Note: the PDK is modified. The flow below ran on ASAP7 with modified .lib files, in which the cells' delays, pin capacitances and power were randomly rescaled. The results are therefore not those of the original ASAP7. The other PDK files (.lef, .gds, wire RC) are unchanged.

$ cat config.mk
export PLATFORM = asap7
export DESIGN_NAME = key_scan_ctrl_flat
export DESIGN_NICKNAME = d
export VERILOG_FILES = /design/src/rtl/key_scan_pkg.sv /design/src/rtl/key_scan_ctrl_if.sv /design/src/rtl/key_code_fifo.sv /design/src/rtl/key_scan_ctrl.sv /design/src/flat_wrapper.sv
export SDC_FILE = /design/constraint.sdc
export NUM_CORES = 1
export LEC_CHECK = 0
export BC_NLDM_LIB_FILES = /design/modified/asap7sc7p5t_AO_RVT_FF_nldm_211120.lib /design/modified/asap7sc7p5t_INVBUF_RVT_FF_nldm_220122.lib /design/modified/asap7sc7p5t_OA_RVT_FF_nldm_211120.lib /design/modified/asap7sc7p5t_SIMPLE_RVT_FF_nldm_211120.lib /design/modified/asap7sc7p5t_SEQ_RVT_FF_nldm_220123.lib
export BUFFER_PORTS_ARGS = -buffer_cell BUFx2_ASAP7_75t_R
export CAP_MARGIN = 20
export CORE_UTILIZATION = 55
export CORNER = BC
export CTS_BUF_LIST = BUFx8_ASAP7_75t_R
export DETAILED_ROUTE_END_ITERATION = 12
export HOLD_SLACK_MARGIN = 2.0
export PLACE_DENSITY = 0.87
export SKIP_CTS_REPAIR_TIMING = 1
export SLEW_MARGIN = 10
export SYNTH_ARGS = -nofsm -noshare
export SYNTH_HDL_FRONTEND = slang
export SYNTH_HIERARCHICAL = 1
export SYNTH_MINIMUM_KEEP_SIZE = 0
export SYNTH_SLANG_ARGS = --single-unit
export TNS_END_PERCENT = 30
$ cat constraint.sdc
# times in ps, capacitances in fF
create_clock -name clk -period 390 [get_ports clk]
set_input_delay 39 -clock clk [delete_from_list [all_inputs] [get_ports clk]]
set_output_delay 39 -clock clk [all_outputs]
set_load 1 [all_outputs]
$ cat src/rtl/key_scan_pkg.sv
`default_nettype none
// ============================================================================
// Module      : key_scan_pkg
// Description : Shared types and constants for the keyboard matrix scanner:
//               FSM state encoding, default matrix addresses and the width
//               of a queued key-code entry {control, shift, code}.
// Revision    : 1.0 - initial release
// ============================================================================
package key_scan_pkg;

    typedef enum logic [1:0] {
        IDLE     = 2'd0,
        DEBOUNCE = 2'd1,
        DOWN     = 2'd2,
        RELEASE  = 2'd3
    } keyState_t;

    localparam int c_DEF_KEY_BITS   = 6;
    localparam int c_DEF_DEB_SCANS  = 2;
    localparam int c_DEF_FIFO_DEPTH = 4;
    localparam int c_DEF_CTRL_ADDR  = 0;
    localparam int c_DEF_SHIFT_ADDR = 16;
    localparam int c_DEF_BREAK_ADDR = 48;

    // Entry layout is {control, shift, scan code}.
    function automatic int entryWidth(input int keyBits);
        return keyBits + 2;
    endfunction

endpackage
`default_nettype wire

$ cat src/rtl/key_scan_ctrl_if.sv
`default_nettype none
// ============================================================================
// Module      : key_scan_ctrl_if
// Description : Matrix-side and CPU-side signals of the keyboard scanner.
//               master = scanner core, slave = matrix / register logic.
// Revision    : 1.0 - initial release
// ============================================================================
interface key_scan_ctrl_if
    import key_scan_pkg::*;
#(
    parameter int KEY_BITS = c_DEF_KEY_BITS
);
    logic                              scanTick;
    logic                              scanEn;
    logic                              debEn;
    logic                              KR1;
    logic                              KR2;
    logic [KEY_BITS-1:0]               K;
    logic                              keyDown;
    logic                              kShift;
    logic                              setKey;
    logic                              setBreak;
    logic                              rdEn;
    logic                              ovrClr;
    logic [entryWidth(KEY_BITS)-1:0]   D;
    logic [4:0]                        count;
    logic                              overrun;

    modport master (
        input  scanTick, scanEn, debEn, KR1, KR2, rdEn, ovrClr,
        output K, keyDown, kShift, setKey, setBreak, D, count, overrun
    );

    modport slave (
        output scanTick, scanEn, debEn, KR1, KR2, rdEn, ovrClr,
        input  K, keyDown, kShift, setKey, setBreak, D, count, overrun
    );
endinterface
`default_nettype wire

$ cat src/rtl/key_code_fifo.sv
`default_nettype none
// ============================================================================
// Module      : key_code_fifo
// Description : Small power-of-two FIFO for accepted key codes. A push when
//               full is dropped unless a pop happens in the same cycle; a pop
//               when empty is ignored. popData is the raw head slot.
// Revision    : 1.0 - initial release
// ============================================================================
module key_code_fifo #(
    parameter int DEPTH = 4,
    parameter int WIDTH = 8
) (
    input  logic             clk,
    input  logic             rst_n,
    input  logic             push,
    input  logic [WIDTH-1:0] pushData,
    input  logic             pop,
    output logic [WIDTH-1:0] popData,
    output logic             full,
    output logic             empty,
    output logic [4:0]       count
);
    localparam int                 c_PTR_W   = $clog2(DEPTH);
    localparam logic [c_PTR_W-1:0] c_PTR_ONE = c_PTR_W'(1);

    logic [WIDTH-1:0]   r_mem [DEPTH];
    logic [c_PTR_W-1:0] r_rdPtr;
    logic [c_PTR_W-1:0] r_wrPtr;
    logic [4:0]         r_count;
    logic               w_doPop;
    logic               w_doPush;

    assign empty    = (r_count == 5'd0);
    assign full     = (r_count == 5'(DEPTH));
    assign w_doPop  = pop & ~empty;
    // A pop frees the head slot this cycle, so a full FIFO still takes the push.
    assign w_doPush = push & (~full | w_doPop);
    assign popData  = r_mem[r_rdPtr];
    assign count    = r_count;

    // Storage write; no reset needed since reads are qualified by empty.
    always_ff @(posedge clk) begin
        if (w_doPush) begin
            r_mem[r_wrPtr] <= pushData;
        end
    end

    // Pointer and occupancy bookkeeping.
    always_ff @(posedge clk or negedge rst_n) begin
        if (!rst_n) begin
            r_rdPtr <= '0;
            r_wrPtr <= '0;
            r_count <= 5'd0;
        end else begin
            if (w_doPush) r_wrPtr <= r_wrPtr + c_PTR_ONE;
            if (w_doPop)  r_rdPtr <= r_rdPtr + c_PTR_ONE;
            if (w_doPush && !w_doPop)      r_count <= r_count + 5'd1;
            else if (w_doPop && !w_doPush) r_count <= r_count - 5'd1;
        end
    end
endmodule
`default_nettype wire

$ cat src/rtl/key_scan_ctrl.sv
`default_nettype none
// ============================================================================
// Module      : key_scan_ctrl
// Description : Keyboard matrix scanner. Free-running decrementing scan
//               address, per-key debounce FSM, shift/control tracking,
//               break-edge detection and a key-code queue for the CPU.
//               Build option KEY_SCAN_FIFO_EN: FIFO_DEPTH-entry queue;
//               undefined gives a single POKEY-style holding register.
// Revision    : 1.0 - initial release
// ============================================================================
module key_scan_ctrl
    import key_scan_pkg::*;
#(
    parameter int KEY_BITS   = c_DEF_KEY_BITS,
    parameter int DEB_SCANS  = c_DEF_DEB_SCANS,
    parameter int FIFO_DEPTH = c_DEF_FIFO_DEPTH,
    parameter int CTRL_ADDR  = c_DEF_CTRL_ADDR,
    parameter int SHIFT_ADDR = c_DEF_SHIFT_ADDR,
    parameter int BREAK_ADDR = c_DEF_BREAK_ADDR
) (
    input  logic           clk,
    input  logic           rst_n,
    key_scan_ctrl_if.master bus
);
    localparam int                  c_EW     = entryWidth(KEY_BITS);
    localparam logic [KEY_BITS-1:0] c_CTRL_A = KEY_BITS'(CTRL_ADDR);
    localparam logic [KEY_BITS-1:0] c_SHFT_A = KEY_BITS'(SHIFT_ADDR);
    localparam logic [KEY_BITS-1:0] c_BRK_A  = KEY_BITS'(BREAK_ADDR);

    if ((DEB_SCANS < 1) || (DEB_SCANS > 15)) begin : g_badDebScans
        $error("DEB_SCANS must be 1..15");
    end
    if ((FIFO_DEPTH < 2) || (FIFO_DEPTH > 16) || ((FIFO_DEPTH & (FIFO_DEPTH - 1)) != 0)) begin : g_badFifoDepth
        $error("FIFO_DEPTH must be a power of two in 2..16");
    end

    logic [KEY_BITS-1:0] r_scanCnt;
    logic [KEY_BITS-1:0] r_cmp;
    logic [3:0]          r_deb;
    keyState_t           r_state;
    logic                r_control;
    logic                r_shift;
    logic                r_breakDown;
    logic                r_setKey;
    logic                r_setBreak;
    logic                r_overrun;
    logic                w_hit;
    logic                w_fast;
    logic                w_debDone;
    logic                w_accept;
    logic                w_newOvr;
    logic [c_EW-1:0]     w_entry;
    logic [c_EW-1:0]     w_head;
    logic [4:0]          w_count;

    assign w_hit     = (r_scanCnt == r_cmp);
    assign w_fast    = ~bus.debEn | (DEB_SCANS == 1);
    assign w_debDone = ((r_deb + 4'd1) == 4'(DEB_SCANS));
    // The accepted code always equals the current address: in IDLE it is the
    // detection address, in DEBOUNCE acceptance requires K==cmp.
    assign w_entry   = {r_control, r_shift, r_scanCnt};
    assign w_accept  = bus.scanEn & bus.scanTick & ~bus.KR1 &
                       (((r_state == IDLE) & w_fast) |
                        ((r_state == DEBOUNCE) & w_hit & w_debDone));

    // Scan counter, modifier/break sampling and the per-key debounce FSM.
    always_ff @(posedge clk or negedge rst_n) begin
        if (!rst_n) begin
            r_scanCnt   <= '1;
            r_cmp       <= '0;
            r_deb       <= 4'd0;
            r_state     <= IDLE;
            r_control   <= 1'b0;
            r_shift     <= 1'b0;
            r_breakDown <= 1'b0;
            r_setKey    <= 1'b0;
            r_setBreak  <= 1'b0;
        end else begin
            r_setKey   <= w_accept;
            r_setBreak <= 1'b0;
            if (!bus.scanEn) begin
                r_scanCnt   <= '1;
                r_state     <= IDLE;
                r_deb       <= 4'd0;
                r_control   <= 1'b0;
                r_shift     <= 1'b0;
                r_breakDown <= 1'b0;
            end else if (bus.scanTick) begin
                r_scanCnt <= r_scanCnt - 1'b1;
                if (r_scanCnt == c_CTRL_A) r_control <= ~bus.KR2;
                if (r_scanCnt == c_SHFT_A) r_shift   <= ~bus.KR2;
                if (r_scanCnt == c_BRK_A) begin
                    r_setBreak  <= ~bus.KR2 & ~r_breakDown;
                    r_breakDown <= ~bus.KR2;
                end
                case (r_state)
                    IDLE: begin
                        if (!bus.KR1) begin
                            r_cmp   <= r_scanCnt;
                            r_deb   <= 4'd1;
                            r_state <= w_fast ? DOWN : DEBOUNCE;
                        end
                    end
                    DEBOUNCE: begin
                        if (w_hit) begin
                            if (bus.KR1) begin
                                r_state <= IDLE;
                            end else begin
                                r_deb <= r_deb + 4'd1;
                                if (w_debDone) r_state <= DOWN;
                            end
                        end
                    end
                    DOWN: begin
                        if (w_hit && bus.KR1) r_state <= RELEASE;
                    end
                    RELEASE: begin
                        if (w_hit) r_state <= bus.KR1 ? IDLE : DOWN;
                    end
                    default: r_state <= IDLE;
                endcase
            end
        end
    end

`ifdef KEY_SCAN_FIFO_EN
    logic            w_full;
    logic            w_empty;
    logic [c_EW-1:0] w_fifoHead;

    key_code_fifo #(
        .DEPTH (FIFO_DEPTH),
        .WIDTH (c_EW)
    ) u_fifo (
        .clk      (clk),
        .rst_n    (rst_n),
        .push     (w_accept),
        .pushData (w_entry),
        .pop      (bus.rdEn),
        .popData  (w_fifoHead),
        .full     (w_full),
        .empty    (w_empty),
        .count    (w_count)
    );

    assign w_head   = w_empty ? '0 : w_fifoHead;
    assign w_newOvr = w_accept & w_full & ~bus.rdEn;
`else
    logic [c_EW-1:0] r_holdD;
    logic            r_holdCnt;

    // Single holding register: newest accept always wins, rdEn only marks it read.
    always_ff @(posedge clk or negedge rst_n) begin
        if (!rst_n) begin
            r_holdD   <= '0;
            r_holdCnt <= 1'b0;
        end else if (w_accept) begin
            r_holdD   <= w_entry;
            r_holdCnt <= 1'b1;
        end else if (bus.rdEn) begin
            r_holdCnt <= 1'b0;
        end
    end

    assign w_head   = r_holdD;
    assign w_count  = {4'd0, r_holdCnt};
    assign w_newOvr = w_accept & r_holdCnt & ~bus.rdEn;
`endif

    // Sticky overrun; a new loss in the same cycle beats the clear.
    always_ff @(posedge clk or negedge rst_n) begin
        if (!rst_n) r_overrun <= 1'b0;
        else        r_overrun <= (r_overrun & ~bus.ovrClr) | w_newOvr;
    end

    assign bus.K        = r_scanCnt;
    assign bus.keyDown  = (r_state == DOWN) || (r_state == RELEASE);
    assign bus.kShift   = r_shift;
    assign bus.setKey   = r_setKey;
    assign bus.setBreak = r_setBreak;
    assign bus.D        = w_head;
    assign bus.count    = w_count;
    assign bus.overrun  = r_overrun;
endmodule
`default_nettype wire
$ cat src/flat_wrapper.sv
// flat-port wrapper written by rule: the top's interface ports become plain ports
module key_scan_ctrl_flat import key_scan_pkg::*;
#(
    parameter int KEY_BITS   = c_DEF_KEY_BITS,
    parameter int DEB_SCANS  = c_DEF_DEB_SCANS,
    parameter int FIFO_DEPTH = c_DEF_FIFO_DEPTH,
    parameter int CTRL_ADDR  = c_DEF_CTRL_ADDR,
    parameter int SHIFT_ADDR = c_DEF_SHIFT_ADDR,
    parameter int BREAK_ADDR = c_DEF_BREAK_ADDR
)
  (clk, rst_n, bus_scanTick, bus_scanEn, bus_debEn, bus_KR1, bus_KR2, bus_rdEn, bus_ovrClr, bus_K, bus_keyDown, bus_kShift, bus_setKey, bus_setBreak, bus_D, bus_count, bus_overrun);
  key_scan_ctrl_if #(.KEY_BITS(KEY_BITS)) bus_i ();
  input  logic clk;
  input  logic rst_n;
  input wire logic [$bits(bus_i.scanTick)-1:0] bus_scanTick;
  input wire logic [$bits(bus_i.scanEn)-1:0] bus_scanEn;
  input wire logic [$bits(bus_i.debEn)-1:0] bus_debEn;
  input wire logic [$bits(bus_i.KR1)-1:0] bus_KR1;
  input wire logic [$bits(bus_i.KR2)-1:0] bus_KR2;
  input wire logic [$bits(bus_i.rdEn)-1:0] bus_rdEn;
  input wire logic [$bits(bus_i.ovrClr)-1:0] bus_ovrClr;
  output wire logic [$bits(bus_i.K)-1:0] bus_K;
  output wire logic [$bits(bus_i.keyDown)-1:0] bus_keyDown;
  output wire logic [$bits(bus_i.kShift)-1:0] bus_kShift;
  output wire logic [$bits(bus_i.setKey)-1:0] bus_setKey;
  output wire logic [$bits(bus_i.setBreak)-1:0] bus_setBreak;
  output wire logic [$bits(bus_i.D)-1:0] bus_D;
  output wire logic [$bits(bus_i.count)-1:0] bus_count;
  output wire logic [$bits(bus_i.overrun)-1:0] bus_overrun;
  assign bus_i.scanTick = bus_scanTick;
  assign bus_i.scanEn = bus_scanEn;
  assign bus_i.debEn = bus_debEn;
  assign bus_i.KR1 = bus_KR1;
  assign bus_i.KR2 = bus_KR2;
  assign bus_i.rdEn = bus_rdEn;
  assign bus_i.ovrClr = bus_ovrClr;
  assign bus_K = bus_i.K;
  assign bus_keyDown = bus_i.keyDown;
  assign bus_kShift = bus_i.kShift;
  assign bus_setKey = bus_i.setKey;
  assign bus_setBreak = bus_i.setBreak;
  assign bus_D = bus_i.D;
  assign bus_count = bus_i.count;
  assign bus_overrun = bus_i.overrun;
  key_scan_ctrl #(.KEY_BITS(KEY_BITS), .DEB_SCANS(DEB_SCANS), .FIFO_DEPTH(FIFO_DEPTH), .CTRL_ADDR(CTRL_ADDR), .SHIFT_ADDR(SHIFT_ADDR), .BREAK_ADDR(BREAK_ADDR)) u_core (.clk(clk), .rst_n(rst_n), .bus(bus_i));
endmodule
$ cat asap7_excerpts/config.mk
# Some lines of asap7/config.mk
# The design's config.mk overrides what is set with ?=.
export DONT_USE_CELLS          = *x1p*_ASAP7* *xp*_ASAP7*
export DONT_USE_CELLS          += SDF* ICG*
export MIN_ROUTING_LAYER       ?= M2
export MIN_CLK_ROUTING_LAYER   ?= M4
export MAX_ROUTING_LAYER       ?= M7
$ cat asap7_excerpts/tech.lef
# Some lines of asap7/lef/asap7_tech_1x_201209.lef
LAYER M1
  TYPE ROUTING ;
  DIRECTION VERTICAL ;
  PITCH 0.036 ;
  WIDTH 0.018 ;
END M1
LAYER M2
  TYPE ROUTING ;
  DIRECTION HORIZONTAL ;
  WIDTH 0.018 ;
  PITCH 0.045 0.036 ;
END M2
LAYER M3
  TYPE ROUTING ;
  DIRECTION VERTICAL ;
  PITCH 0.036 ;
  WIDTH 0.018 ;
END M3
LAYER M4
  TYPE ROUTING ;
  DIRECTION HORIZONTAL ;
  PITCH 0.048 ;
  WIDTH 0.024 ;
END M4
LAYER M5
  TYPE ROUTING ;
  DIRECTION VERTICAL ;
  PITCH 0.048 ;
  WIDTH 0.024 ;
END M5
LAYER M6
  TYPE ROUTING ;
  DIRECTION HORIZONTAL ;
  PITCH 0.064 ;
  WIDTH 0.032 ;
END M6
LAYER M7
  TYPE ROUTING ;
  DIRECTION VERTICAL ;
  PITCH 0.064 ;
  WIDTH 0.032 ;
  TYPE ROUTING ;
  DIRECTION VERTICAL ;
END M7
# Some lines of asap7/lef/asap7sc7p5t_28_R_1x_220121a.lef
SITE asap7sc7p5t
  CLASS CORE ;
  SIZE 0.054 BY 0.270 ;
END asap7sc7p5t
$ cat asap7_excerpts/setRC.tcl
# Some lines of asap7/setRC.tcl
# Resistance in kohm and capacitance in fF, per um of wire. Final timing uses extracted values instead.
set_layer_rc -layer M2 -resistance 4.62311E-02 -capacitance 1.84542E-01
set_layer_rc -layer M3 -resistance 3.63251E-02 -capacitance 1.53955E-01
set_layer_rc -layer M4 -resistance 2.03083E-02 -capacitance 1.89434E-01
set_layer_rc -layer M5 -resistance 1.93005E-02 -capacitance 1.71593E-01
set_layer_rc -layer M6 -resistance 1.18619E-02 -capacitance 1.76146E-01
set_layer_rc -layer M7 -resistance 1.25311E-02 -capacitance 1.47030E-01
set_wire_rc -signal -resistance 3.23151E-02 -capacitance 1.73323E-01
set_wire_rc -clock -resistance 5.13971E-02 -capacitance 1.44549E-01
$ cat asap7_excerpts/modified/cells.lib
/* Modified .lib (not the original ASAP7 values) */
/* Excerpt of the modified library that the flow read. Cells: for some kinds of gate, the type with
   the most instances after synthesis of the first run. It also covers part of the worst setup path
   after layout of the first run. Some of that path's arcs have their delay table, with only the
   index points near the path's slews and loads. The other tables are samples, cut to their first
   index points. All files have the units and conditions of the first. Everything else is left out.
   */
/* /design/modified/asap7sc7p5t_AO_RVT_FF_nldm_211120.lib (modified) */
library (asap7sc7p5t_AO_RVT_FF_nldm_211120) {
  delay_model : table_lookup;
  capacitive_load_unit (1,ff);
  leakage_power_unit : "1pW";
  time_unit : "1ps";
  voltage_unit : "1V";
  nom_voltage : 0.77;
  lu_table_template (delay_template_7x7_x1) {
    variable_1 : input_net_transition;
    variable_2 : total_output_net_capacitance;
  }
  cell (AOI21x1_ASAP7_75t_R) {
    area : 0.11664;
    leakage_power () {
      value : 50.0914;
    }
    pin (Y) {
      direction : output;
      function : "(!A1 * !B) + (!A2 * !B)";
      max_capacitance : 23.04;
      timing () {
        related_pin : "A1";
        timing_sense : negative_unate;
        timing_type : combinational;
        cell_rise (delay_template_7x7_x1) {
          index_1 ("5, 10");
          index_2 ("0.36, 0.72, 1.44");
          values ( \
            "5.96814, 7.00437, 8.97875", \
            "6.90835, 8.06032, 10.0689" \
          );
        }
      }
    }
    pin (A1) {
      direction : input;
      capacitance : 1.12821;
      rise_capacitance : 1.11318;
      fall_capacitance : 1.12821;
    }
    pin (A2) {
      direction : input;
      capacitance : 0.991691;
      rise_capacitance : 0.990844;
      fall_capacitance : 0.991691;
    }
    pin (B) {
      direction : input;
      capacitance : 1.12987;
      rise_capacitance : 1.12987;
      fall_capacitance : 1.12761;
    }
  }
}
/* /design/modified/asap7sc7p5t_INVBUF_RVT_FF_nldm_220122.lib (modified) */
library (asap7sc7p5t_INVBUF_RVT_FF_nldm_211120) {
  lu_table_template (delay_template_7x7_x1) {
    variable_1 : input_net_transition;
    variable_2 : total_output_net_capacitance;
  }
  cell (BUFx2_ASAP7_75t_R) {
    area : 0.0729;
    leakage_power () {
      value : 71.3225;
    }
    pin (Y) {
      direction : output;
      function : "A";
      max_capacitance : 92.16;
      timing () {
        related_pin : "A";
        timing_sense : positive_unate;
        timing_type : combinational;
        cell_rise (delay_template_7x7_x1) {
          index_1 ("5, 10");
          index_2 ("1.44, 2.88, 5.76");
          values ( \
            "11.8064, 13.9341, 17.7071", \
            "13.225, 15.3473, 19.1227" \
          );
        }
      }
    }
    pin (A) {
      direction : input;
      capacitance : 0.536649;
      rise_capacitance : 0.536649;
      fall_capacitance : 0.536337;
    }
  }
  cell (INVx1_ASAP7_75t_R) {
    area : 0.04374;
    leakage_power () {
      value : 39.4656;
    }
    pin (Y) {
      direction : output;
      function : "!A";
      max_capacitance : 46.08;
    }
    pin (A) {
      direction : input;
      capacitance : 0.786273;
      rise_capacitance : 0.78623;
      fall_capacitance : 0.786273;
    }
  }
  cell (INVx2_ASAP7_75t_R) {
    area : 0.05832;
    pin (Y) {
      direction : output;
      function : "!A";
      max_capacitance : 92.16;
      timing () {
        related_pin : "A";
        timing_sense : negative_unate;
        timing_type : combinational;
        cell_fall (delay_template_7x7_x1) {
          index_1 ("40, 80");
          index_2 ("1.44, 2.88");
          values ( \
            "9.08431, 13.0066", \
            "11.2241, 16.4277" \
          );
        }
      }
    }
    pin (A) {
      direction : input;
      capacitance : 1.51852;
      rise_capacitance : 1.51741;
      fall_capacitance : 1.51852;
    }
  }
}
/* /design/modified/asap7sc7p5t_OA_RVT_FF_nldm_211120.lib (modified) */
library (asap7sc7p5t_OA_RVT_FF_nldm_211120) {
  lu_table_template (delay_template_7x7_x1) {
    variable_1 : input_net_transition;
    variable_2 : total_output_net_capacitance;
  }
  power_lut_template (power_template_7x7_x1) {
    variable_1 : input_transition_time;
    variable_2 : total_output_net_capacitance;
  }
  cell (OA21x2_ASAP7_75t_R) {
    area : 0.10206;
    leakage_power () {
      value : 98.2662;
    }
    pin (Y) {
      direction : output;
      function : "(A1 * B) + (A2 * B)";
      max_capacitance : 92.16;
      timing () {
        related_pin : "A1";
        timing_sense : positive_unate;
        timing_type : combinational;
        cell_rise (delay_template_7x7_x1) {
          index_1 ("5, 10");
          index_2 ("1.44, 2.88");
          values ( \
            "12.4663, 14.4833", \
            "13.6311, 15.6486" \
          );
        }
      }
      internal_power () {
        related_pin : "B";
        when : "(!A1 * A2)";
        rise_power (power_template_7x7_x1) {
          index_1 ("5, 10");
          index_2 ("1.44, 2.88, 5.76");
          values ( \
            "0.207834, 0.217452, 0.22817", \
            "0.202186, 0.211166, 0.222454" \
          );
        }
      }
    }
    pin (A1) {
      direction : input;
      capacitance : 0.531787;
      rise_capacitance : 0.524703;
      fall_capacitance : 0.531787;
    }
    pin (A2) {
      direction : input;
      capacitance : 0.557701;
      rise_capacitance : 0.557701;
      fall_capacitance : 0.557642;
    }
    pin (B) {
      direction : input;
      capacitance : 0.547236;
      rise_capacitance : 0.547236;
      fall_capacitance : 0.541157;
    }
  }
}
/* /design/modified/asap7sc7p5t_SIMPLE_RVT_FF_nldm_211120.lib (modified) */
library (asap7sc7p5t_SIMPLE_RVT_FF_nldm_250407) {
  lu_table_template (delay_template_7x7) {
    variable_1 : input_net_transition;
    variable_2 : total_output_net_capacitance;
  }
  power_lut_template (power_template_7x7) {
    variable_1 : input_transition_time;
    variable_2 : total_output_net_capacitance;
  }
  cell (AND3x1_ASAP7_75t_R) {
    area : 0.08748;
    cell_leakage_power : 74.7995;
    leakage_power () {
      value : 74.7995;
    }
    pin (Y) {
      direction : output;
      function : "(A * B * C)";
      max_capacitance : 46.08;
      timing () {
        related_pin : "A";
        timing_sense : positive_unate;
        timing_type : combinational;
        cell_rise (delay_template_7x7) {
          index_1 ("5, 10, 20");
          index_2 ("0.72, 1.44, 2.88");
          values ( \
            "11.5448, 13.4211, 16.625", \
            "12.4651, 14.331, 17.53", \
            "14.2896, 16.1652, 19.3743" \
          );
        }
      }
    }
    pin (A) {
      direction : input;
      capacitance : 0.738254;
      rise_capacitance : 0.737237;
      fall_capacitance : 0.738254;
    }
    pin (B) {
      direction : input;
      capacitance : 0.692065;
      rise_capacitance : 0.692065;
      fall_capacitance : 0.679442;
    }
    pin (C) {
      direction : input;
      capacitance : 0.729321;
      rise_capacitance : 0.729321;
      fall_capacitance : 0.71583;
    }
  }
  cell (NAND2x1_ASAP7_75t_R) {
    area : 0.08748;
    cell_leakage_power : 59.8787;
    leakage_power () {
      value : 59.8787;
    }
    pin (Y) {
      direction : output;
      function : "(!A) + (!B)";
      max_capacitance : 46.08;
      timing () {
        related_pin : "A";
        timing_sense : negative_unate;
        timing_type : combinational;
        cell_rise (delay_template_7x7) {
          index_1 ("40, 80");
          index_2 ("0.72, 1.44");
          values ( \
            "20.6156, 24.4657", \
            "28.2839, 33.334" \
          );
        }
      }
    }
    pin (A) {
      direction : input;
      capacitance : 1.21925;
      rise_capacitance : 1.21925;
      fall_capacitance : 1.1812;
    }
    pin (B) {
      direction : input;
      capacitance : 1.22102;
      rise_capacitance : 1.2192;
      fall_capacitance : 1.22102;
    }
  }
  cell (NOR2x2_ASAP7_75t_R) {
    area : 0.1458;
    cell_leakage_power : 54.1315;
    leakage_power () {
      value : 54.1315;
    }
    pin (Y) {
      direction : output;
      function : "(!A * !B)";
      max_capacitance : 92.16;
      timing () {
        related_pin : "A";
        timing_sense : negative_unate;
        timing_type : combinational;
        cell_fall (delay_template_7x7) {
          index_1 ("40, 80");
          index_2 ("11.52, 23.04, 46.08");
          values ( \
            "35.9887, 52.46, 84.7144", \
            "46.9933, 67.1975, 100.306" \
          );
        }
      }
    }
    pin (A) {
      direction : input;
      capacitance : 1.91856;
      rise_capacitance : 1.85529;
      fall_capacitance : 1.91856;
    }
    pin (B) {
      direction : input;
      capacitance : 2.02619;
      rise_capacitance : 2.02619;
      fall_capacitance : 2.02235;
    }
  }
  cell (OR3x1_ASAP7_75t_R) {
    area : 0.08748;
    cell_leakage_power : 53.877;
    leakage_power () {
      value : 53.877;
    }
    pin (Y) {
      direction : output;
      function : "(A) + (B) + (C)";
      max_capacitance : 46.08;
    }
    pin (A) {
      direction : input;
      capacitance : 0.549104;
      rise_capacitance : 0.549104;
      fall_capacitance : 0.548072;
    }
    pin (B) {
      direction : input;
      capacitance : 0.515077;
      rise_capacitance : 0.505226;
      fall_capacitance : 0.515077;
    }
    pin (C) {
      direction : input;
      capacitance : 0.542865;
      rise_capacitance : 0.531857;
      fall_capacitance : 0.542865;
    }
  }
  cell (OR5x1_ASAP7_75t_R) {
    area : 0.11664;
    pin (Y) {
      direction : output;
      function : "(A) + (B) + (C) + (D) + (E)";
      max_capacitance : 46.08;
      timing () {
        related_pin : "A";
        timing_sense : positive_unate;
        timing_type : combinational;
        cell_fall (delay_template_7x7) {
          index_1 ("5, 10, 20");
          index_2 ("11.52, 23.04, 46.08");
          values ( \
            "49.0529, 72.7915, 119.27", \
            "49.9298, 73.6608, 120.137", \
            "52.0867, 75.839, 122.319" \
          );
        }
      }
    }
    pin (A) {
      direction : input;
      capacitance : 0.476566;
      rise_capacitance : 0.476566;
      fall_capacitance : 0.474966;
    }
    pin (B) {
      direction : input;
      capacitance : 0.438882;
      rise_capacitance : 0.429311;
      fall_capacitance : 0.438882;
    }
    pin (C) {
      direction : input;
      capacitance : 0.437198;
      rise_capacitance : 0.427163;
      fall_capacitance : 0.437198;
    }
    pin (D) {
      direction : input;
      capacitance : 0.437539;
      rise_capacitance : 0.426724;
      fall_capacitance : 0.437539;
    }
    pin (E) {
      direction : input;
      capacitance : 0.471785;
      rise_capacitance : 0.460281;
      fall_capacitance : 0.471785;
    }
  }
  cell (TIEHIx1_ASAP7_75t_R) {
    area : 0.04374;
    cell_leakage_power : 0.501611;
    leakage_power () {
      value : 0.501611;
    }
    pin (H) {
      direction : output;
      function : "1";
    }
  }
  cell (XNOR2x2_ASAP7_75t_R) {
    area : 0.16038;
    cell_leakage_power : 192.956;
    leakage_power () {
      value : 192.956;
    }
    pin (Y) {
      direction : output;
      function : "(A * B) + (!A * !B)";
      max_capacitance : 92.16;
      timing () {
        related_pin : "A";
        timing_sense : non_unate;
        timing_type : combinational;
        cell_rise (delay_template_7x7) {
          index_1 ("5, 10, 20");
          index_2 ("1.44, 2.88");
          values ( \
            "14.5147, 16.1019", \
            "15.3235, 16.9144", \
            "16.739, 18.328" \
          );
        }
      }
      internal_power () {
        related_pin : "B";
        rise_power (power_template_7x7) {
          index_1 ("5, 10, 20");
          index_2 ("1.44, 2.88");
          values ( \
            "1.74251, 1.77001", \
            "1.72587, 1.75172", \
            "1.71578, 1.74215" \
          );
        }
      }
    }
    pin (A) {
      direction : input;
      capacitance : 1.36362;
      rise_capacitance : 1.35555;
      fall_capacitance : 1.36362;
    }
    pin (B) {
      direction : input;
      capacitance : 1.27807;
      rise_capacitance : 1.27807;
      fall_capacitance : 1.15695;
    }
  }
}
/* /design/modified/asap7sc7p5t_SEQ_RVT_FF_nldm_220123.lib (modified) */
library (asap7sc7p5t_SEQ_RVT_FF_nldm_220123) {
  lu_table_template (delay_template_7x7) {
    variable_1 : input_net_transition;
    variable_2 : total_output_net_capacitance;
  }
  power_lut_template (passive_power_template_7x1) {
    variable_1 : input_transition_time;
  }
  cell (DFFASRHQNx1_ASAP7_75t_R) {
    area : 0.37908;
    leakage_power () {
      value : 215.458;
    }
    pin (QN) {
      direction : output;
      function : "IQN";
      max_capacitance : 46.08;
      timing () {
        related_pin : "CLK";
        timing_sense : non_unate;
        timing_type : rising_edge;
        cell_rise (delay_template_7x7) {
          index_1 ("5, 10");
          index_2 ("2.88, 5.76, 11.52, 23.04");
          values ( \
            "39.8226, 48.1457, 62.3039, 88.7778", \
            "41.1367, 49.4581, 63.6481, 90.0652" \
          );
        }
      }
    }
    pin (CLK) {
      direction : input;
      capacitance : 0.472963;
      rise_capacitance : 0.472963;
      fall_capacitance : 0.472781;
      internal_power () {
        when : "(!D * !RESETN * !SETN * !QN)";
        rise_power (passive_power_template_7x1) {
          index_1 ("5, 10, 20");
          values ( \
            "0.404745, 0.398889, 0.393216" \
          );
        }
      }
    }
    pin (D) {
      direction : input;
      capacitance : 0.586023;
      rise_capacitance : 0.586023;
      fall_capacitance : 0.58328;
    }
    pin (RESETN) {
      direction : input;
      capacitance : 0.754734;
      rise_capacitance : 0.754734;
      fall_capacitance : 0.752285;
    }
    pin (SETN) {
      direction : input;
      capacitance : 1.09459;
      rise_capacitance : 1.09238;
      fall_capacitance : 1.09459;
    }
    ff (IQN,IQNN) {
      clear : "!SETN";
      clocked_on : "CLK";
      next_state : "!D";
      preset : "!RESETN";
    }
  }
}
Results with the modified .lib:
== After elaboration in Yosys (flattened, before gate mapping) ==
Cells that the tools add are included.
Widths: inputs -> output; s select.

* Register bits after elaboration: 33
* Input bits: 9
* Output and inout bits: 24

* $add $sub $neg: 2
* Reductions and logical operators: 11
* Mux-type cells: 33
* Eq/ne operators: 18
* Bitwise gates (word level): 18

{| class="wikitable"
|+ Operator list
! operator !! count
|-
| $mux 2 || 10
|-
| $mux 4 || 5
|-
| $mux 1 || 14
|-
| $mux 6 || 2
|-
| $and 1x1->1 || 10
|-
| $ne 3x2->1 const B || 3
|-
| $pmux 2 s4 || 1
|-
| $pmux 4 s2 || 1
|-
| $eq 6x5->1 const B || 1
|-
| $eq 6x6->1 || 1
|-
| $eq 6x6->1 const B || 1
|-
| $logic_not 6->1 || 1
|-
| $ne 2x1->1 const B || 3
|-
| $ne 3x3->1 const B || 2
|-
| $not 1->1 || 6
|-
| $reduce_and 2->1 || 3
|-
| $reduce_and 6->1 || 1
|-
| $sub 6x1->6 const B || 1
|-
| $reduce_and 5->1 || 1
|-
| $add 4x1->4 const B || 1
|-
| $eq 2x2->1 const B || 2
|-
| $eq 4x2->1 const B || 1
|-
| $ne 4x3->1 const B || 1
|-
| $reduce_and 4->1 || 1
|-
| 8 further kinds || 9
|}

== Longest topological paths before layout ==
Gate-level depths: netlist of the first run.

* Word-level depth: 8
* Depth in mapped cells: 8
* Mapped depth without buffers: 5

== Worst setup path before layout of the first run ==
OpenSTA, ideal clock, no wires.

* Path type: register to register
* Start point: reg u_core.r_state[1]
* End point: reg u_core.r_holdD[0] (netlist: u_core/bus.D[0])
* Stages on the path, launching flop included: 8
* Library setup time: 12.9 ps
* Path buffers: 2
* Data required time: 377.1 ps
* Path slack: 220.9 ps
* Arrival time: 156.2 ps
* Period minus slack after synthesis: 169.1 ps
* Cells stage by stage: DFFASRHQNx1 -> INVx2 -> OR5x1 -> BUFx6f -> NOR2x2 -> NOR2x2 -> BUFx6f -> AOI21x1

* Word-level cells in the longest chain between the ends: 5

{| class="wikitable"
|+ Ends and longest elaborated chain
! element !! line !! source
|-
| from (decl) || key_scan_ctrl.sv:40 || <nowiki>keyState_t r_state;</nowiki>
|-
| from (signal assigned) || key_scan_ctrl.sv:101 || <nowiki>r_state <= w_fast ? DOWN : DEBOUNCE;</nowiki>
|-
| from (signal assigned) || key_scan_ctrl.sv:118 || <nowiki>if (w_hit) r_state <= bus.KR1 ? IDLE : DOWN;</nowiki>
|-
| $eq 2x1->1 || key_scan_ctrl.sv:64 || <nowiki>((r_state == DEBOUNCE) & w_hit & w_debDone));</nowiki>
|-
| $and 1x1->1 (2 in a row) || key_scan_ctrl.sv:64 ||
|-
| $or 1x1->1 (*) || key_scan_ctrl.sv:63 || <nowiki>(((r_state == IDLE) & w_fast) |</nowiki>
|-
| $and 1x1->1 (*) || key_scan_ctrl.sv:62 || <nowiki>assign w_accept = bus.scanEn & bus.scanTick & ~bus.KR1 &</nowiki>
|-
| to (signal assigned) || key_scan_ctrl.sv:158 || <nowiki>r_holdD <= w_entry;</nowiki>
|-
| to (decl) || key_scan_ctrl.sv:149 || <nowiki>logic [c_EW-1:0] r_holdD;</nowiki>
|}

Mark *: on every way between the ends. The rest lies on a longest branch, timed or not.
A chain may end at the register's enable or synchronous reset.

== Worst setup path in the final report of the first run ==
* Start point: reg u_core.r_state[0]
* End point: reg u_core.r_holdCnt

* Word-level cells in the longest chain between the ends: 6

{| class="wikitable"
|+ Ends and longest elaborated chain
! element !! line !! source
|-
| $eq 2x1->1 || key_scan_ctrl.sv:64 ||
|-
| $and 1x1->1 (2 in a row) || key_scan_ctrl.sv:64 ||
|-
| $or 1x1->1 (*) || key_scan_ctrl.sv:63 ||
|-
| $and 1x1->1 (*) || key_scan_ctrl.sv:62 ||
|-
| $mux 1 or $reduce_bool 2->1 (tied branches) || n/a ||
|-
| to (signal assigned) || key_scan_ctrl.sv:156 || <nowiki>r_holdCnt <= 1'b0;</nowiki>
|-
| to (signal assigned) || key_scan_ctrl.sv:159 || <nowiki>r_holdCnt <= 1'b1;</nowiki>
|-
| to (signal assigned) || key_scan_ctrl.sv:161 || <nowiki>r_holdCnt <= 1'b0;</nowiki>
|-
| to (decl) || key_scan_ctrl.sv:150 || <nowiki>logic r_holdCnt;</nowiki>
|}

Marks and branches as above.

== Cells and area after synthesis of the first run, for the excerpt's cell types ==
{| class="wikitable"
|+ Instances and area
! cell type !! count !! area (um^2)
|-
| DFFASRHQNx1 || 33 || 12.510
|-
| INVx1 || 26 || 1.137
|-
| OA21x2 || 19 || 1.939
|-
| NAND2x1 || 16 || 1.400
|-
| AOI21x1 || 12 || 1.400
|-
| BUFx2 || 11 || 0.802
|-
| XNOR2x2 || 9 || 1.443
|-
| AND3x1 || 7 || 0.612
|-
| OR3x1 || 4 || 0.350
|-
| INVx2 || 4 || 0.233
|-
| NOR2x2 || 2 || 0.292
|-
| OR5x1 || 1 || 0.117
|-
| TIEHIx1 || 1 || 0.044
|-
| other types (18) || 42 || 4.899
|-
| all cells || 187 || 27.177
|}

== Slew, load and delay along the final worst setup path of the first run ==
Extracted parasitics: loads include the wires, and delays are computed at the effective capacitance, not at the whole load.

* Path type: register to register
* Clock arrival at the launching flip-flop: 31.7 ps

{| class="wikitable"
|+ Arc by arc
! cell type !! arc !! edges !! wire delay to the input (ps) !! input transition (ps) !! load capacitance (fF) !! cell delay (ps)
|-
| DFFASRHQNx1 || CLK->QN || rise->rise || 0.0 || 9.8 || 6.89 || 51.8
|-
| INVx2 || A->Y || rise->fall || 1.0 || 44.6 || 2.76 || 12.9
|-
| OR5x1 || A->Y || fall->fall || 0.3 || 16.9 || 14.35 || 55.7
|-
| NOR2x2 || B->Y || fall->rise || 0.5 || 72.2 || 6.71 || 33.3
|-
| NOR2x2 || A->Y || rise->fall || 0.5 || 45.2 || 12.59 || 38.5
|-
| NAND2x1 || A->Y || fall->rise || 1.3 || 51.8 || 0.62 || 22.3
|}

* Arrival time: 249.9 ps
* Data required time: 408.9 ps
* Path slack: 159.0 ps

Results with the modified .lib:
==> results of run 1 <==
[registers in the layout, indices dropped and copies added, names as in the netlist]
register	cells
u_core/bus.D	8
u_core/r_breakDown	1
u_core/bus.kShift	1
u_core/bus.setBreak	1
u_core/bus.K	6
u_core/r_deb	4
u_core/bus.setKey	1
u_core/r_cmp	6
u_core/r_holdCnt	1
u_core/bus.overrun	1
u_core/r_state	2
u_core/r_control	1
[stage by stage]
| stage | hold slack [ps] | cell area (µm²) | setup slack [ps] | instances | util |
|---|---|---|---|---|---|
| 5_1_grt | 10.3 | 31.9 | 149 | 291 | 0.678 |
| 3_3_place_gp | 31.0 | 30.7 | 136 | 283 | 0.653 |
| 3_5_place_dp | 30.8 | 30.7 | 134 | 283 | 0.653 |
| 4_1_cts | 10.7 | 31.9 | 159 | 291 | 0.678 |
| 6_report | 11.4 | 31.9 | 159 | 291 | 0.678 |
| 2_1_floorplan | 16.8 | 28.7 | 221 | 222 | - |
[worst max path at each step]
stage                  endpoint  slack (ps)  depth (start not counted)
2_1_floorplan   u_core/bus.D[0]         221                          7
3_3_place_gp   u_core/r_holdCnt         136                          6
3_5_place_dp   u_core/r_holdCnt         134                          6
4_1_cts        u_core/r_holdCnt         159                          5
5_1_grt        u_core/r_holdCnt         149                          5
6_report       u_core/r_holdCnt         159                          5
[metal layers]
metal | routed length [µm] | track usage
M2 | 145 | 0.146
M6 | 0 | 0
M5 | 17 | 0.0333
M7 | 0 | 0
M3 | 214 | 0.136
M4 | 49 | 0.0328
[cells in the mapped netlist]
cell / number / area, µm²
AOI211x1: 2 / 0.350
NAND3x1: 1 / 0.160
BUFx3: 3 / 0.262
OR3x1: 4 / 0.350
AOI21x1: 12 / 1.40
AND3x1: 7 / 0.612
INVx2: 4 / 0.233
TIEHIx1: 1 / 0.0437
OA21x2: 19 / 1.94
AND4x1: 3 / 0.306
DFFASRHQNx1: 33 / 12.5
OAI21x1: 1 / 0.117
AO31x2: 1 / 0.233
AND2x2: 6 / 0.525
AND5x2: 1 / 0.292
OR4x1: 1 / 0.102
XNOR2x2: 9 / 1.44
AO21x1: 6 / 0.525
NAND2x1: 16 / 1.40
NOR2x1: 2 / 0.175
OAI22x1: 1 / 0.146
OR2x2: 1 / 0.0875
OA211x2: 6 / 0.700
OR5x1: 1 / 0.117
INVx1: 26 / 1.14
NOR2x2: 2 / 0.292
TIELOx1: 1 / 0.0437
XOR2x2: 2 / 0.321
BUFx2: 11 / 0.802
BUFx6f: 3 / 0.437
AND5x1: 1 / 0.117
[critical path, cell delays in order, from the launching register on]
cell	delay (ps)
DFFASRHQNx1	52
INVx2	13
OR5x1	56
NOR2x2	33
NOR2x2	38
NAND2x1	22
[report_power, final]
group / total [W] / internal (W) / switching (W)
Sequential: 0.000150 / 0.000138 / 0.0000117
Clock: 0.000115 / 0.0000703 / 0.0000445
Combinational: 0.0000708 / 0.0000360 / 0.0000348
[layout make-up]
| cell class | count | area [µm²] | area share |
|---|---|---|---|
| sequential | 33 | 12.5 | 0.392 |
| tap | 50 | 1.46 | 0.0457 |
| timing repair buffer | 28 | 2.04 | 0.0640 |
| clock inverter | 2 | 0.117 | 0.00366 |
| inverter | 30 | 1.37 | 0.0430 |
| multi-input combinational | 105 | 11.7 | 0.367 |
| clock buffer | 6 | 1.05 | 0.0329 |
| tie | 37 | 1.62 | 0.0508 |
[cells by family after synthesis]
family	after synthesis	share of synthesized area
other cells	2	0.00322
xor+xnor	11	0.0649
simple gates	46	0.167
flops	33	0.460
compound gates	48	0.199
buf+inv	47	0.106
==> metrics.yaml, run 1 <==
sta:
  clock.fmax_mhz: 4330
  setup_viol: 0
  worst_pin_slew_ps: 98.8
  rsz0062_at_grt: "false"
  min_period_ps: 231
  maxSlewHeadroom: 0.691
  fin_crit_sh: 0.592
  clock-skew-final_ps: 1.52
  hold_viol_final: 0
  finalSetupTns_ps: 0
  maxSlewViolCount: 0
power_and_ir_drop:
  report.power.total_w: 0.000336
  p_leak_nw: 16.5
  ir_worst_vdd_v: 0.00261
  power.density_nw_per_um2: 10500
setup_path:
  crit_fanout: 13
  worstSetupEndpointType: "flip-flop"
  cp.required_ps: 409
  r2r_setup_slack_ps: 159
  reg2reg_from: "u_core/r_state[0]"
  critPathKind: "flip-flop to flip-flop"
  reg2regPathDepth: 5
  arrival_ps: 250
  timing.rr.end: "u_core/r_holdCnt"
  cp-start-kind: "flip-flop"
  crit_start: "u_core/r_state[0]"
yosys:
  syn_avg_cell_area_um2: 0.145
  yosysSeqAreaShare: 0.460
  synth_area_um2: 27.2
  ys_seq_elements: 33
  yosysWarnings: 33
  synthDistinctLibCells: 31
  syn_inst: 187
placed_design:
  place.gp.congestion: 0.495
  portBuffers: 28
  hpwl_um: 326
floorplanning:
  die_w_um: 9.03
  ios: 33
  rows: 25
  die_y_um: 9.03
  initial_core_util: 0.578
  core_area_um2: 47.0
  die_area_um2: 81.5
grt:
  grt_pass1_vias: 1641
  grt_pass1_wl_um: 713
  grt.total_usage: 0.0706
  grt_max_degree: 34
  grt-ovfl-total: 0
route:
  vias: 1743
  drt-initial-drc-count: 18
  ant_nets: 0
  wl_um: 426
  vias_per_cell: 5.99
  drc: 0
  drt_pass1_iterations: 2
  wl_per_cell_um: 1.46
clock_network:
  clockBufferDepth: 2
  cts_made_buffers: 5
  cts.sinks: 33
  tritoncts: "built"
  htreeDepth: 2
  path_clk_slew_ps: 10
  cts-root-buf: "BUFx8"
  clock_latency_ps: 32
final_layout:
  antenna_cells: 0
  areaGrowthSynthToFinish_pct: 17.3
  fillers: 248
  final_cell_mix: "33 x DFFASRHQNx1, 33 x TIEHIx1, 28 x BUFx2, 27 x INVx1, 19 x OA21x2"
  drive_gt1_frac: 0.357
  nets: 249
job:
  max_cap_violations: 0
min_path:
  min_from: "bus_ovrClr"
  hold_end: "u_core/bus.overrun"
  hold_depth: 2
  hold_path.class: "primary input to flip-flop"
run_status:
  status: "completed"
Power figures use the tool's default switching activity.
==> inputs of run 2 (changes only) <==
- clock period: 390 -> 230 ps (I/O delays scaled with it)
Results with the modified .lib:
==> metrics.yaml, run 2 (synthesis results as in run 1) <==
run_status:
  status: "completed"
min_path:
  hold_path.class: "primary input to flip-flop"
  hold_end: "u_core/bus.overrun"
  min_from: "bus_ovrClr"
  hold_depth: 3
power_and_ir_drop:
  power.density_nw_per_um2: 17900
  p_leak_nw: 16.7
  report.power.total_w: 0.000573
  ir_worst_vdd_v: 0.00417
sta:
  setup_viol: 0
  fin_crit_sh: 0.824
  hold_viol_final: 0
  finalSetupTns_ps: 0
  worst_pin_slew_ps: 96.6
  maxSlewViolCount: 0
  min_period_ps: 190
  clock-skew-final_ps: 1.53
  maxSlewHeadroom: 0.698
  rsz0062_at_grt: "false"
  worst_slack_ps: 40.4
  clock.fmax_mhz: 5270
  whs_ps: 5.21
setup_path:
  crit_fanout: 11
  critPathKind: "flip-flop to flip-flop"
  reg2reg_from: "u_core/r_state[0]"
  cp.required_ps: 249
  timing.rr.end: "u_core/r_holdCnt"
  arrival_ps: 209
  worstSetupEndpointType: "flip-flop"
  cp-start-kind: "flip-flop"
  reg2regPathDepth: 5
  r2r_setup_slack_ps: 40
floorplanning:
  ios: 33
  core_area_um2: 47.0
  rows: 25
  die_area_um2: 81.5
  die_y_um: 9.03
  die_w_um: 9.03
  initial_core_util: 0.578
grt:
  grt-ovfl-total: 0
  grt_max_degree: 34
  grt_pass1_vias: 1596
  grt_pass1_wl_um: 697
  grt.total_usage: 0.0688
final_layout:
  areaGrowthSynthToFinish_pct: 18.0
  nets: 251
  antenna_cells: 0
  largest_reg_flops: 8
  final_cell_mix: "33 x DFFASRHQNx1, 33 x TIEHIx1, 29 x BUFx2, 26 x INVx1, 19 x OA21x2"
  drive_gt1_frac: 0.366
route:
  drt-initial-drc-count: 54
  drt_pass1_iterations: 3
  ant_nets: 0
  wl_per_cell_um: 1.40
  vias: 1698
  wl_um: 410
  drc: 0
  vias_per_cell: 5.80
clock_network:
  cts.sinks: 33
  tritoncts: "built"
  cts-root-buf: "BUFx8"
  clockBufferDepth: 2
  clock_latency_ps: 32
  cts_made_buffers: 5
  htreeDepth: 2
  path_clk_slew_ps: 10
placed_design:
  place.gp.congestion: 0.489
  hpwl_um: 318
  portBuffers: 28
  pre_cts_slack_ps: 32.8
job:
  max_cap_violations: 0
## run 2: worst max-delay path by stage
stage                            from  cells past startpoint                to
floorplan           u_core/r_state[1]                      7   u_core/bus.D[0]
global placement           bus_scanEn                      6  u_core/r_holdCnt
detailed placement         bus_scanEn                      6  u_core/r_holdCnt
CTS                 u_core/r_state[0]                      5  u_core/r_holdCnt
global route        u_core/r_state[0]                      5  u_core/r_holdCnt
finish              u_core/r_state[0]                      5  u_core/r_holdCnt
## run 2: cell type report
type | instances | area [µm²]
Clock buffer | 6 | 1.05
Timing Repair Buffer | 30 | 2.20
Inverter | 30 | 1.37
Sequential cell | 33 | 12.5
Tap cell | 50 | 1.46
Tie cell | 37 | 1.62
Multi-Input combinational cell | 105 | 11.7
Fill cell | 268 | 15.0
Clock inverter | 2 | 0.146
## run 2: layer usage
layer	wire (µm)	part of all wire	global-route usage	vias to the layer above
M1	-	-	-	671
M2	148	0.36	0.146	932
M3	200	0.49	0.130	75
M4	43	0.10	0.0313	20
M5	18	0.044	0.0327	0
M6	0	0	0	0
M7	0	0	0	-
## run 2: per-stage QoR
stage                     cell area, µm²  cells  utilization
final                               32.1    293        0.682
after global routing                32.1    293        0.682
after CTS                           32.0    292        0.680
after detailed placement            30.8    284        0.655
after global placement              30.8    284        0.655
after floorplan                     28.7    222            -
## run 2: report_power, final
group | switching, W | internal [W] | leakage, nW
logic | 0.0000590 | 0.0000617 | 11.4
clock network | 0.0000775 | 0.000121 | 0.867
registers | 0.0000193 | 0.000234 | 4.40
total | 0.000156 | 0.000417 | 16.7
## run 2: worst max-delay path, cell delays in order, from the launching register on
cell and delay, ps:
DFFASRHQNx1 51, INVx2 13, OR5x1 31, NOR2x2 21, NOR2x2 34, NAND2x1 22
